==> src/rtl/exe_hazard_ctrl_pkg.sv <==
// Shared types for the execute-stage hazard controller:
// forwarding select encodings and the MUL/DIV sequencing states.
package exe_hazard_ctrl_pkg;

    localparam int XLEN              = 32;
    localparam int FORWARD_SEL_WIDTH = 2;
    localparam int MD_CNT_WIDTH      = 7;

    typedef logic [FORWARD_SEL_WIDTH-1:0] fwd_sel_t;

    localparam fwd_sel_t FORWARD_SEL_EXE = 2'd0;
    localparam fwd_sel_t FORWARD_SEL_MEM = 2'd1;
    localparam fwd_sel_t FORWARD_SEL_WB  = 2'd2;

    typedef enum logic [1:0] {
        IDLE    = 2'd0,
        MD_BUSY = 2'd1,
        MD_DONE = 2'd2
    } md_state_t;

endpackage

==> src/rtl/exe_hazard_ctrl_if.sv <==
// Bundle of pipeline hazard inputs and stall/forward/MUL-DIV
// controls; master drives the pipeline side, slave is the controller.
interface exe_hazard_ctrl_if #(
    parameter int REG_ADDR_WIDTH = 5,
    parameter int CNT_WIDTH      = 32
);

    logic [REG_ADDR_WIDTH-1:0] rs1_addr_id;
    logic [REG_ADDR_WIDTH-1:0] rs2_addr_id;
    logic [REG_ADDR_WIDTH-1:0] rs1_addr_exe;
    logic [REG_ADDR_WIDTH-1:0] rs2_addr_exe;
    logic [REG_ADDR_WIDTH-1:0] rd_addr_exe;
    logic                      mem_read_exe;
    logic                      md_op_exe;
    logic [REG_ADDR_WIDTH-1:0] rd_addr_mem;
    logic                      reg_write_mem;
    logic [REG_ADDR_WIDTH-1:0] rd_addr_wb;
    logic                      reg_write_wb;
    logic                      flush;
    logic                      md_done;

    exe_hazard_ctrl_pkg::fwd_sel_t forward_a_sel;
    exe_hazard_ctrl_pkg::fwd_sel_t forward_b_sel;
    logic                      stall_pc;
    logic                      stall_id;
    logic                      stall_exe;
    logic                      bubble_exe;
    logic                      bubble_mem;
    logic                      md_start;
    logic                      md_abort;
    logic                      md_result_sel;
    logic                      md_timeout;
    logic [CNT_WIDTH-1:0]      stall_count;

    modport master (
        output rs1_addr_id, rs2_addr_id, rs1_addr_exe, rs2_addr_exe,
        output rd_addr_exe, mem_read_exe, md_op_exe,
        output rd_addr_mem, reg_write_mem, rd_addr_wb, reg_write_wb,
        output flush, md_done,
        input  forward_a_sel, forward_b_sel,
        input  stall_pc, stall_id, stall_exe, bubble_exe, bubble_mem,
        input  md_start, md_abort, md_result_sel, md_timeout, stall_count
    );

    modport slave (
        input  rs1_addr_id, rs2_addr_id, rs1_addr_exe, rs2_addr_exe,
        input  rd_addr_exe, mem_read_exe, md_op_exe,
        input  rd_addr_mem, reg_write_mem, rd_addr_wb, reg_write_wb,
        input  flush, md_done,
        output forward_a_sel, forward_b_sel,
        output stall_pc, stall_id, stall_exe, bubble_exe, bubble_mem,
        output md_start, md_abort, md_result_sel, md_timeout, stall_count
    );

endinterface

==> src/rtl/exe_hazard_ctrl_fwd_sel.sv <==
// Per-operand forwarding comparator: picks the youngest in-flight
// writer of the source register, never forwarding x0.
module exe_hazard_ctrl_fwd_sel
    import exe_hazard_ctrl_pkg::*;
#(
    parameter int REG_ADDR_WIDTH = 5
) (
    input  logic [REG_ADDR_WIDTH-1:0] i_rs_addr,
    input  logic [REG_ADDR_WIDTH-1:0] i_rd_mem,
    input  logic                      i_we_mem,
    input  logic [REG_ADDR_WIDTH-1:0] i_rd_wb,
    input  logic                      i_we_wb,
    output fwd_sel_t                  o_sel
);

    logic w_hit_mem;
    logic w_hit_wb;

    assign w_hit_mem = i_we_mem && (i_rd_mem != '0) && (i_rd_mem == i_rs_addr);
    assign w_hit_wb  = i_we_wb  && (i_rd_wb  != '0) && (i_rd_wb  == i_rs_addr);

    // MEM holds the younger result, so it wins over WB
    always_comb begin
        o_sel = FORWARD_SEL_EXE;
        if (w_hit_mem) begin
            o_sel = FORWARD_SEL_MEM;
        end else if (w_hit_wb) begin
            o_sel = FORWARD_SEL_WB;
        end
    end

endmodule

==> src/rtl/exe_hazard_ctrl.sv <==
// Execute-stage hazard controller: operand forwarding, load-use
// stalls, MUL/DIV sequencing with watchdog, and stall-cycle counter.
module exe_hazard_ctrl
    import exe_hazard_ctrl_pkg::*;
#(
    parameter int REG_ADDR_WIDTH = 5,
    parameter int CNT_WIDTH      = 32,
    parameter int MD_MAX_CYCLES  = 64
) (
    input  logic             clk,
    input  logic             rst_n,
    exe_hazard_ctrl_if.slave bus
);

    md_state_t               r_state;
    md_state_t               w_state_nxt;
    logic [MD_CNT_WIDTH-1:0] r_md_cnt;
    logic                    r_md_timeout;
    logic [CNT_WIDTH-1:0]    r_stall_count;

    fwd_sel_t w_fwd_a;
    fwd_sel_t w_fwd_b;
    logic     w_load_use;
    logic     w_wd_hit;
    logic     w_stall_pc;
    logic     w_stall_id;
    logic     w_stall_exe;
    logic     w_bubble_exe;
    logic     w_bubble_mem;
    logic     w_md_start;
    logic     w_md_abort;
    logic     w_md_result_sel;
    logic     w_timeout_set;

    exe_hazard_ctrl_fwd_sel #(
        .REG_ADDR_WIDTH (REG_ADDR_WIDTH)
    ) u_fwd_a (
        .i_rs_addr (bus.rs1_addr_exe),
        .i_rd_mem  (bus.rd_addr_mem),
        .i_we_mem  (bus.reg_write_mem),
        .i_rd_wb   (bus.rd_addr_wb),
        .i_we_wb   (bus.reg_write_wb),
        .o_sel     (w_fwd_a)
    );

    exe_hazard_ctrl_fwd_sel #(
        .REG_ADDR_WIDTH (REG_ADDR_WIDTH)
    ) u_fwd_b (
        .i_rs_addr (bus.rs2_addr_exe),
        .i_rd_mem  (bus.rd_addr_mem),
        .i_we_mem  (bus.reg_write_mem),
        .i_rd_wb   (bus.rd_addr_wb),
        .i_we_wb   (bus.reg_write_wb),
        .o_sel     (w_fwd_b)
    );

    assign w_load_use = bus.mem_read_exe && (bus.rd_addr_exe != '0) &&
                        ((bus.rd_addr_exe == bus.rs1_addr_id) ||
                         (bus.rd_addr_exe == bus.rs2_addr_id));

    // Counter holds cycles already spent waiting, so the last allowed
    // busy cycle is the one where it sits one below the limit
    assign w_wd_hit = (r_md_cnt == MD_CNT_WIDTH'(MD_MAX_CYCLES - 1));

    // Next-state and pipeline controls; everything forced low in reset
    always_comb begin
        w_state_nxt     = r_state;
        w_stall_pc      = 1'b0;
        w_stall_id      = 1'b0;
        w_stall_exe     = 1'b0;
        w_bubble_exe    = 1'b0;
        w_bubble_mem    = 1'b0;
        w_md_start      = 1'b0;
        w_md_abort      = 1'b0;
        w_md_result_sel = 1'b0;
        w_timeout_set   = 1'b0;
        if (rst_n) begin
            unique case (r_state)
                IDLE: begin
                    if (bus.flush) begin
                        w_bubble_exe = 1'b1;
                    end else if (bus.md_op_exe) begin
                        w_md_start   = 1'b1;
                        w_stall_pc   = 1'b1;
                        w_stall_id   = 1'b1;
                        w_stall_exe  = 1'b1;
                        w_bubble_mem = 1'b1;
                        w_state_nxt  = MD_BUSY;
                    end else if (w_load_use) begin
                        w_stall_pc   = 1'b1;
                        w_stall_id   = 1'b1;
                        w_bubble_exe = 1'b1;
                    end
                end
                MD_BUSY: begin
                    if (bus.flush) begin
                        w_md_abort   = 1'b1;
                        w_bubble_exe = 1'b1;
                        w_bubble_mem = 1'b1;
                        w_state_nxt  = IDLE;
                    end else if (bus.md_done) begin
                        w_stall_pc   = 1'b1;
                        w_stall_id   = 1'b1;
                        w_stall_exe  = 1'b1;
                        w_bubble_mem = 1'b1;
                        w_state_nxt  = MD_DONE;
                    end else if (w_wd_hit) begin
                        w_md_abort    = 1'b1;
                        w_bubble_mem  = 1'b1;
                        w_timeout_set = 1'b1;
                        w_state_nxt   = IDLE;
                    end else begin
                        w_stall_pc   = 1'b1;
                        w_stall_id   = 1'b1;
                        w_stall_exe  = 1'b1;
                        w_bubble_mem = 1'b1;
                    end
                end
                MD_DONE: begin
                    w_state_nxt = IDLE;
                    if (bus.flush) begin
                        w_bubble_exe = 1'b1;
                        w_bubble_mem = 1'b1;
                    end else begin
                        w_md_result_sel = 1'b1;
                    end
                end
                default: begin
                    w_state_nxt = IDLE;
                end
            endcase
        end
    end

    // State, watchdog, sticky timeout and saturating stall counter
    always_ff @(posedge clk or negedge rst_n) begin
        if (!rst_n) begin
            r_state       <= IDLE;
            r_md_cnt      <= '0;
            r_md_timeout  <= 1'b0;
            r_stall_count <= '0;
        end else begin
            r_state <= w_state_nxt;
            if (w_md_start) begin
                r_md_cnt <= '0;
            end else if (r_state == MD_BUSY) begin
                r_md_cnt <= r_md_cnt + MD_CNT_WIDTH'(1);
            end
            if (w_timeout_set) begin
                r_md_timeout <= 1'b1;
            end
            if (w_stall_pc && (r_stall_count != '1)) begin
                r_stall_count <= r_stall_count + CNT_WIDTH'(1);
            end
        end
    end

    assign bus.forward_a_sel = rst_n ? w_fwd_a : FORWARD_SEL_EXE;
    assign bus.forward_b_sel = rst_n ? w_fwd_b : FORWARD_SEL_EXE;
    assign bus.stall_pc      = w_stall_pc;
    assign bus.stall_id      = w_stall_id;
    assign bus.stall_exe     = w_stall_exe;
    assign bus.bubble_exe    = w_bubble_exe;
    assign bus.bubble_mem    = w_bubble_mem;
    assign bus.md_start      = w_md_start;
    assign bus.md_abort      = w_md_abort;
    assign bus.md_result_sel = w_md_result_sel;
    assign bus.md_timeout    = r_md_timeout;
    assign bus.stall_count   = r_stall_count;

endmodule

==> src/flat_wrapper.sv <==
// flat-port wrapper written by rule: the top's interface ports become plain ports
module exe_hazard_ctrl_flat import exe_hazard_ctrl_pkg::*;
#(
    parameter int REG_ADDR_WIDTH = 5,
    parameter int CNT_WIDTH      = 32,
    parameter int MD_MAX_CYCLES  = 64
)
  (clk, rst_n, bus_rs1_addr_id, bus_rs2_addr_id, bus_rs1_addr_exe, bus_rs2_addr_exe, bus_rd_addr_exe, bus_mem_read_exe, bus_md_op_exe, bus_rd_addr_mem, bus_reg_write_mem, bus_rd_addr_wb, bus_reg_write_wb, bus_flush, bus_md_done, bus_forward_a_sel, bus_forward_b_sel, bus_stall_pc, bus_stall_id, bus_stall_exe, bus_bubble_exe, bus_bubble_mem, bus_md_start, bus_md_abort, bus_md_result_sel, bus_md_timeout, bus_stall_count);
  exe_hazard_ctrl_if #(.REG_ADDR_WIDTH(REG_ADDR_WIDTH), .CNT_WIDTH(CNT_WIDTH)) bus_i ();
  input  logic clk;
  input  logic rst_n;
  input wire logic [$bits(bus_i.rs1_addr_id)-1:0] bus_rs1_addr_id;
  input wire logic [$bits(bus_i.rs2_addr_id)-1:0] bus_rs2_addr_id;
  input wire logic [$bits(bus_i.rs1_addr_exe)-1:0] bus_rs1_addr_exe;
  input wire logic [$bits(bus_i.rs2_addr_exe)-1:0] bus_rs2_addr_exe;
  input wire logic [$bits(bus_i.rd_addr_exe)-1:0] bus_rd_addr_exe;
  input wire logic [$bits(bus_i.mem_read_exe)-1:0] bus_mem_read_exe;
  input wire logic [$bits(bus_i.md_op_exe)-1:0] bus_md_op_exe;
  input wire logic [$bits(bus_i.rd_addr_mem)-1:0] bus_rd_addr_mem;
  input wire logic [$bits(bus_i.reg_write_mem)-1:0] bus_reg_write_mem;
  input wire logic [$bits(bus_i.rd_addr_wb)-1:0] bus_rd_addr_wb;
  input wire logic [$bits(bus_i.reg_write_wb)-1:0] bus_reg_write_wb;
  input wire logic [$bits(bus_i.flush)-1:0] bus_flush;
  input wire logic [$bits(bus_i.md_done)-1:0] bus_md_done;
  output wire logic [$bits(bus_i.forward_a_sel)-1:0] bus_forward_a_sel;
  output wire logic [$bits(bus_i.forward_b_sel)-1:0] bus_forward_b_sel;
  output wire logic [$bits(bus_i.stall_pc)-1:0] bus_stall_pc;
  output wire logic [$bits(bus_i.stall_id)-1:0] bus_stall_id;
  output wire logic [$bits(bus_i.stall_exe)-1:0] bus_stall_exe;
  output wire logic [$bits(bus_i.bubble_exe)-1:0] bus_bubble_exe;
  output wire logic [$bits(bus_i.bubble_mem)-1:0] bus_bubble_mem;
  output wire logic [$bits(bus_i.md_start)-1:0] bus_md_start;
  output wire logic [$bits(bus_i.md_abort)-1:0] bus_md_abort;
  output wire logic [$bits(bus_i.md_result_sel)-1:0] bus_md_result_sel;
  output wire logic [$bits(bus_i.md_timeout)-1:0] bus_md_timeout;
  output wire logic [$bits(bus_i.stall_count)-1:0] bus_stall_count;
  assign bus_i.rs1_addr_id = bus_rs1_addr_id;
  assign bus_i.rs2_addr_id = bus_rs2_addr_id;
  assign bus_i.rs1_addr_exe = bus_rs1_addr_exe;
  assign bus_i.rs2_addr_exe = bus_rs2_addr_exe;
  assign bus_i.rd_addr_exe = bus_rd_addr_exe;
  assign bus_i.mem_read_exe = bus_mem_read_exe;
  assign bus_i.md_op_exe = bus_md_op_exe;
  assign bus_i.rd_addr_mem = bus_rd_addr_mem;
  assign bus_i.reg_write_mem = bus_reg_write_mem;
  assign bus_i.rd_addr_wb = bus_rd_addr_wb;
  assign bus_i.reg_write_wb = bus_reg_write_wb;
  assign bus_i.flush = bus_flush;
  assign bus_i.md_done = bus_md_done;
  assign bus_forward_a_sel = bus_i.forward_a_sel;
  assign bus_forward_b_sel = bus_i.forward_b_sel;
  assign bus_stall_pc = bus_i.stall_pc;
  assign bus_stall_id = bus_i.stall_id;
  assign bus_stall_exe = bus_i.stall_exe;
  assign bus_bubble_exe = bus_i.bubble_exe;
  assign bus_bubble_mem = bus_i.bubble_mem;
  assign bus_md_start = bus_i.md_start;
  assign bus_md_abort = bus_i.md_abort;
  assign bus_md_result_sel = bus_i.md_result_sel;
  assign bus_md_timeout = bus_i.md_timeout;
  assign bus_stall_count = bus_i.stall_count;
  exe_hazard_ctrl #(.REG_ADDR_WIDTH(REG_ADDR_WIDTH), .CNT_WIDTH(CNT_WIDTH), .MD_MAX_CYCLES(MD_MAX_CYCLES)) u_core (.clk(clk), .rst_n(rst_n), .bus(bus_i));
endmodule
==> config.mk <==
export PLATFORM = ihp-sg13g2
export DESIGN_NAME = exe_hazard_ctrl_flat
export DESIGN_NICKNAME = d
export VERILOG_FILES = /design/src/rtl/exe_hazard_ctrl_pkg.sv /design/src/rtl/exe_hazard_ctrl_if.sv /design/src/rtl/exe_hazard_ctrl_fwd_sel.sv /design/src/rtl/exe_hazard_ctrl.sv /design/src/flat_wrapper.sv
export SDC_FILE = /design/constraint.sdc
export NUM_CORES = 1
export LEC_CHECK = 0
export BUFFER_PORTS_ARGS = -buffer_cell sg13g2_buf_2
export CORE_ASPECT_RATIO = 0.75
export CORE_MARGIN = 20
export CORE_UTILIZATION = 55
export CTS_CLUSTER_SIZE = 8
export DETAILED_ROUTE_END_ITERATION = 12
export PLACE_DENSITY_LB_ADDON = 0.1
export SYNTH_ARGS = -nofsm -noshare
export SYNTH_HDL_FRONTEND = slang
export SYNTH_HIERARCHICAL = 1
export SYNTH_SLANG_ARGS = --single-unit
==> constraint.sdc <==
create_clock -name clk -period 3 [get_ports clk]
set_input_delay 0.3 -clock clk [delete_from_list [all_inputs] [get_ports clk]]
set_output_delay 0.3 -clock clk [all_outputs]
set_load 0.05 [all_outputs]
==> results of run 1 <==
[worst register-to-register path: cells and delay by family (launching register included)]
family	cells	stage delay, ps
xor+xnor	1	90
buf+inv	1	160
simple gates	5	1070
flops	1	240
[power by group through the flow]
stage                     registers (mW)  clock network (mW)  logic (mW)
after global routing               0.873               0.269       0.249
after CTS                          0.869               0.250       0.234
after floorplan                    0.924                   0       0.106
after global placement             0.878                   0       0.231
final                              0.870               0.244       0.231
after detailed placement           0.879                   0       0.234
[cell families after synthesis]
logic type             count (synthesis)  synth area share (%)
AO/OA/AOI/OAI                         16                 3.522
flip-flops                            42                 44.40
buffers and inverters                 18                 4.464
multiplexers                           2                0.7831
XOR/XNOR                              62                 19.42
AND/OR/NAND/NOR                      125                 27.41
[state kept, by name, summed over array words and instances, names as in the netlist]
signal / count
u_core/r_state: 2
u_core/bus.stall_count: 32
u_core/r_md_cnt: 7
u_core/bus.md_timeout: 1
[per-layer routing]
metal	vias to the layer above	routed length [um]	GRT usage (%)
Metal4	0	69	0
Metal1	1168	-	-
Metal3	20	3863	10.90
Metal5	-	0	0
Metal2	978	4916	18.17
[metrics by stage]
step	setup slack [ps]	hold slack, ps	total power, mW
2_1_floorplan	1143	308.2	1.030
3_3_place_gp	1328	274.8	1.108
3_5_place_dp	1260	279.3	1.113
4_1_cts	1217	288.2	1.353
5_1_grt	1102	302.0	1.392
6_report	1248	290.5	1.345
[cells in the mapped netlist (4+ instances only)]
library cell and instances:
nor3_2 5, nand2_1 12, nor4_1 4, o21ai_1 8, xnor2_1 36, or4_1 4, and2_1 12, and4_1 6
dfrbpq_1 42, nor3_1 11, nand4_1 19, inv_1 7, nand3_1 19, nand2b_1 5, buf_8 4, xor2_1 26
nor2_1 16
[worst min path at each step]
stage / start / to / slack [ps] / depth (start not counted)
finish: u_core/bus.stall_count[15] / u_core/bus.stall_count[15] / 290 / 1
global route: bus_md_done / u_core/r_state[1] / 300 / 3
CTS: bus_md_done / u_core/r_state[1] / 290 / 3
detailed placement: u_core/bus.md_timeout / u_core/bus.md_timeout / 280 / 1
global placement: u_core/bus.md_timeout / u_core/bus.md_timeout / 270 / 1
floorplan: u_core/r_md_cnt[6] / u_core/r_md_cnt[6] / 310 / 2
[layout make-up]
class                   count  area share [%]
flip-flops and latches     42           37.18
clock inverters             6          0.5902
multi-input cells         205           42.82
clock buffers               9           2.361
inverters                   7          0.6885
repair buffers            103           16.36
==> metrics, run 1 <==
# DRC 0; Reg clk slew, reported paths 50 ps; Storage cell area 2058 um2; clock skew 5.405 ps; final hold vios 0; post-route design area 5534 um2; Area Overhead vs Synth 19.42%; Setup crit start u_core/r_md_cnt[3]; GPL Wtd Cong 0.5503; Hold Path Class flop to flop; R2R depth 7; via count 2166; drt via density 5.823; distinct cell type count after synthesis 31; Cells after Synth 265; Ys Warns 6; First DRT Iteration DRCs 88; Inst Count DP 357; CP Launch Type flop; die height 119.5 um; CTS tree built; Final setup viols 0; Cell Area, Synth 4634 um2; Lkg Pwr 182.2 nW; run status finished clean; CP Capture Type output pin; delay-heaviest family, CP simple AND/OR/NAND/NOR gates; crit path time final 1752 ps; worst skew pair latency 220 ps; dpl hpwl 7364 um; CP Class flop to output pin; CP cell instances nand4_1 > or4_1 > a21oi_2 > o21ai_1 > buf_1 > buf_2; R2R setup slack 1320 ps; Post-Route WL 8848 um; die area 17450 um2; Worst path depth 6; Buf/Inv on CP 2; pwr dens 243.0 nW/um2; Ports 88; Wirelength per Cell 23.78 um; row cnt 20; max-slew violations 0; Post-DP Area 5371 um2; CTS H-tree lvls 3; setup TNS 0 ps; fraction of layout cells with a size suffix above 1 28.49%; TritonRoute pass-1 iters 4; dominant cells by area after synthesis dfrbpq_1 44%, xnor2_1 11%, xor2_1 8.1%; reg2reg end u_core/bus.stall_count[12]; area share of the largest cell type after synthesis 44.40%; Global Route Usage Sum 7.016%; CP Max Fanout 6; cts bufs inserted 9; Clock power frac 18.1%; Worst Setup EP bus_stall_pc; max-fanout violation count 0; hold_buf cts 0; RSZ-0062 raised after global routing no; ys flop type dfrbpq_1; final period utilization 58.41%; fmax 0.5707 GHz; largest net degree at the start of global routing 9; mean area per synthesized cell 17.49 um2; Peak supply drop 1993 uV; setup repair bufs after CTS 0; TAP cells 0; reg2reg start u_core/bus.stall_count[17]; core area 7983 um2; P_sw 309.3 uW; Final ANT Viol Nets 0; syn nets 308; Fill cells 395; Worst Tran Pin Value 270.1 ps; area of the multi-input gates 2370 um2; Critical Path RT 2700 ps; Crit-path slowest cell or4_1; sequential fraction of design power 64.7%; Critical Path AT 1450 ps; CTS Sinks 42; Layout Utilization 69.32%; Pint 1.035 mW; commonest non-fill, non-tap cell in the layout buf_2; Yosys reg bits 42; Worst path max stage delay 240 ps; number of global-route vias before repair 2195; non-filler instance count after layout 372; sequential area share after synthesis 44.40%; Root Driver buf_4; nets 411; Die X 146.0 um; max-cap violations 0; diodes inserted 0; most frequent cells in the layout 87 x buf_2, 42 x dfrbpq_1, 36 x xnor2_1; Synth area leader dfrbpq_1; Slew headroom 89.23%; total grt overflow 0; clock tree buffer depth 2; Sw Ratio 23.00%; Resize count post-CTS 0; first-pass GRT wire length 13770 um; I/O Buffers 87; Initial Util 58.05%; Comb power frac 17.2%; initial antenna violation count 0
Note: power is estimated with default switching activity, not from simulation.
==> inputs of run 2 (changes only) <==
- CORE_UTILIZATION: 55 -> 48
- clock period: 3 -> 1.55 ns (I/O delays scaled with it)
==> run 2 against run 1 <==
Clock-buffer cell count is the same. Sequential power grew 94%. Sequential share of layout area fell by 0.75 points. Clock skew barely moved. Clock power grew 90%. Wire length rose by 1.9%. Power grew 94%. Cell count increased by 3.2%. Via count shrank 1.1%.
==> metrics, run 2 (synthesis gave the netlist of run 1 again) <==
run status finished clean; max-cap violations 0; CP Launch Type flop; fmax 0.6771 GHz; Fill cells 464; CTS H-tree lvls 3; crit path time final 1477 ps; Final ANT Viol Nets 0; First DRT Iteration DRCs 82; max-slew violations 0; Wirelength per Cell 23.48 um; cts bufs inserted 9; Worst Tran Pin Value 207.9 ps; clock tree buffer depth 2; Ports 88; first-pass GRT wire length 14120 um; Hold Path Class primary input to flop; CP Capture Type output pin; CP Max Fanout 3; Initial Util 51.53%; TAP cells 0; die area 19200 um2; GPL Wtd Cong 0.5680; Total Power 2.612 mW; Die X 153.5 um; CTS Sinks 42; R2R setup slack 140 ps; Global Route Usage Sum 6.515%; diodes inserted 0; TritonRoute pass-1 iters 4; total grt overflow 0; Slew headroom 91.71%; CP Class flop to output pin; pwr dens 461.8 nW/um2; hold_buf cts 0; max-fanout violation count 0; nets 423; most frequent cells in the layout 89 x buf_2, 40 x dfrbpq_1, 36 x xnor2_1; Critical Path RT 1390 ps; Critical Path AT 1320 ps; max reg flops 32; dpl hpwl 7460 um; largest net degree at the start of global routing 9; worst skew pair latency 230 ps; number of global-route vias before repair 2293; Area Overhead vs Synth 22.08%; commonest non-fill, non-tap cell in the layout buf_2; final period utilization 95.28%; row cnt 21; Root Driver buf_4; Storage cell area 2061 um2; clock skew 5.876 ps; # DRC 0; Final setup viols 0; via count 2142; Reg clk slew, reported paths 40 ps; Lkg Pwr 239.3 nW; final hold vios 0; fraction of layout cells with a size suffix above 1 29.95%; drt via density 5.578; core area 8992 um2; CTS tree built; initial antenna violation count 0; Peak supply drop 6284 uV; area of the multi-input gates 2377 um2; die height 125.1 um; I/O Buffers 87; RSZ-0062 raised after global routing yes; Layout Utilization 62.91%; Post-Route WL 9018 um
-- run 2: what timing repair did --
item | 4_1_cts | 5_1_grt
pin swaps | 1 | 2
resized for setup | 4 | 4
endpoints found under the setup margin | 2 | 5
setup buffers | 1 | 7
-- run 2: area by class of cell --
type                       instances  area share (%)
inverter                           7          0.6735
sequential                        42           36.43
clock buffer                       9           2.309
multi-input combinational        205           42.01
clock inverter                     6          0.5773
timing repair buffer             115           17.99
-- run 2: stage by stage --
step / TNS, ps / area, um2 / setup WS, ps / cells / hold WS (ps)
2_1_floorplan: -20.32 / 4636 / -9.096 / 265 / 252.0
3_3_place_gp: 0 / 5407 / 125.4 / 361 / 280.3
3_5_place_dp: 0 / 5407 / 90.99 / 361 / 279.6
4_1_cts: 0 / 5592 / 20.67 / 377 / 130.4
5_1_grt: -12.74 / 5657 / -12.03 / 384 / 153.8
6_report: 0 / 5657 / 73.10 / 384 / 149.4
-- run 2: path summary, 6_finish.rpt --
path | end | start | cells past startpoint
hold / removal | u_core/r_state[1] | bus_md_done | 3
hold reg to reg | u_core/bus.md_timeout | u_core/bus.md_timeout | 1
min in group asynchronous | u_core/r_md_cnt[3] | rst_n | 2
setup reg to reg | u_core/bus.stall_count[3] | u_core/bus.stall_count[19] | 7
setup / recovery | bus_md_abort | u_core/r_md_cnt[4] | 8
max in group asynchronous | u_core/bus.stall_count[26] | rst_n | 4
-- run 2: worst max-delay path, stage by stage, from the launching register on --
cell and delay, ps:
dfrbpq_1 210, nand4_1 140, buf_1 100, buf_1 70
nor3_1 140, nor2b_2 150, nor2_1 40, nor3_1 100
buf_4 160
-- run 2: power by group --
| part | internal, mW | switching (mW) |
|---|---|---|
| Sequential | 1.61 | 0.0763 |
| Combinational | 0.177 | 0.281 |
| Clock | 0.225 | 0.239 |
| Total | 2.02 | 0.596 |
-- run 2: routing by layer --
metal	part of all wire (%)	vias to the layer above	GRT usage (%)	wire length, um
Metal1	-	1192	-	-
Metal2	55	944	15.86	4953
Metal3	45	6	10.81	4059
Metal4	0.055	0	0	5
Metal5	0	-	0	0
==> inputs of run 3 (changes only) <==
- PLACE_DENSITY: unset -> 0.79
- PLACE_DENSITY_LB_ADDON: 0.1 -> unset
==> run 3 against run 2 <==
Via count increased by 2.8%. Non-clock buffer count fell by 7. Wire length is 2.8% higher. Sequential share of layout area grew 0.19 points. Largest cell class unchanged. Highest routed layer unchanged. Largest power group unchanged.
==> metrics, run 3 (synthesis gave the netlist of run 1 again) <==
run status finished clean; Final setup viols 0; Slew headroom 90.98%; Root Driver buf_4; Sw Ratio 22.90%; max-fanout violation count 0; CTS Sinks 42; Die X 153.5 um; fmax 0.6839 GHz; RSZ-0062 raised after global routing no; nets 416; via count 2201; pwr dens 464.7 nW/um2; total grt overflow 0; Layout Utilization 62.59%; max-cap violations 0; Total Power 2.615 mW; number of global-route vias before repair 2278; Lkg Pwr 239.5 nW; P_sw 599.1 uW; final hold vios 0; CP Capture Type output pin; initial antenna violation count 0; max reg flops 32; I/O Buffers 87; final period utilization 94.33%; most frequent cells in the layout 86 x buf_2, 40 x dfrbpq_1, 36 x xnor2_1; # DRC 0; area of the multi-input gates 2388 um2; Comb power frac 17.6%; core area 8992 um2; first-pass GRT wire length 14490 um; die height 125.1 um; Clock power frac 17.7%; Wirelength per Cell 24.58 um; CTS H-tree lvls 3; die area 19200 um2; Post-DP Area 5416 um2; CP Class flop to output pin; TritonRoute pass-1 iters 4; Post-Route WL 9267 um; drt via density 5.838; CP Max Fanout 8; Pint 2.016 mW; diodes inserted 0; fraction of layout cells with a size suffix above 1 30.50%; post-route design area 5628 um2; First DRT Iteration DRCs 64; Ports 88; Critical Path RT 1390 ps; dpl hpwl 7674 um; setup ws final 87.84 ps; post-place setup slack 78.51 ps; Worst Tran Pin Value 226.1 ps; max-slew violations 0; clock tree buffer depth 2; Initial Util 51.53%; Storage cell area 2061 um2; CP Launch Type flop; Hold Path Class primary input to asynchronous set/reset pin; TAP cells 0; Fill cells 478; worst skew pair latency 230 ps; row cnt 21; Critical Path AT 1310 ps; GPL Wtd Cong 0.5508; Area Overhead vs Synth 21.46%; Final ANT Viol Nets 0; largest net degree at the start of global routing 9; clock skew 5.623 ps; hold_buf cts 0; Global Route Usage Sum 6.547%; Peak supply drop 6902 uV; commonest non-fill, non-tap cell in the layout buf_2; Reg clk slew, reported paths 40 ps; crit path time final 1462 ps; Inst Count DP 361; non-filler instance count after layout 377; sequential fraction of design power 64.7%; CTS tree built; cts bufs inserted 9
==> run 3: path summary, 6_finish.rpt <==
| check | startpoint | endpoint | slack, ps | cells past startpoint |
|---|---|---|---|---|
| worst max-delay path | u_core/r_md_cnt[4] | bus_stall_pc | 90 | 7 |
| worst min-delay path | rst_n | u_core/r_md_cnt[6] | 160 | 1 |
| worst max register to register | u_core/bus.stall_count[18] | u_core/bus.stall_count[3] | 120 | 7 |
| worst min register to register | u_core/bus.md_timeout | u_core/bus.md_timeout | 290 | 1 |
| max in group asynchronous | rst_n | u_core/bus.stall_count[22] | 600 | 5 |
| min in group clk | bus_md_done | u_core/r_state[1] | 160 | 3 |
==> run 3: final cells by class <==
| class | instances | share of cell area [%] |
|---|---|---|
| multi-input combinational | 205 | 42.42 |
| sequential | 42 | 36.62 |
| timing repair buffer | 108 | 17.38 |
| clock buffer | 9 | 2.321 |
| inverter | 7 | 0.6770 |
| clock inverter | 6 | 0.5803 |
==> run 3: timing repair <==
action,CTS,global route
pin swaps,1,1
gates cloned,0,0
setup buffers,1,0
setup endpoints to repair,2,6
gates resized for setup,2,9
==> run 3: stage by stage <==
step | hold slack [ps] | TNS, ps
2_1_floorplan | 252.0 | -20.32
3_3_place_gp | 275.7 | 0
3_5_place_dp | 277.2 | 0
4_1_cts | 135.5 | 0
5_1_grt | 152.1 | 0
6_report | 156.3 | 0
==> run 3: routing by layer <==
metal | wire [um] | part of all wire [%] | vias up | global-route usage, %
Metal4 | 223 | 2.4 | 0 | 0.1198
Metal1 | - | - | 1183 | -
Metal2 | 4991 | 54 | 978 | 16.36
Metal5 | 0 | 0 | - | 0
Metal3 | 4052 | 44 | 40 | 10.45
==> run 3: critical path, stage by stage, from the launching register on <==
cell	delay (ps)
dfrbpq_1	210
nand4_1	140
or4_1	220
a21oi_2	90
o21ai_1	90
buf_8	100
buf_2	110
buf_4	120
==> run 3: power by group through the flow <==
stage	sequential (mW)	combinational, mW	clock, mW
6_report	1.69	0.460	0.464
5_1_grt	1.70	0.495	0.517
4_1_cts	1.69	0.461	0.477
3_5_place_dp	1.71	0.458	0
3_3_place_gp	1.70	0.448	0
2_1_floorplan	1.79	0.205	0
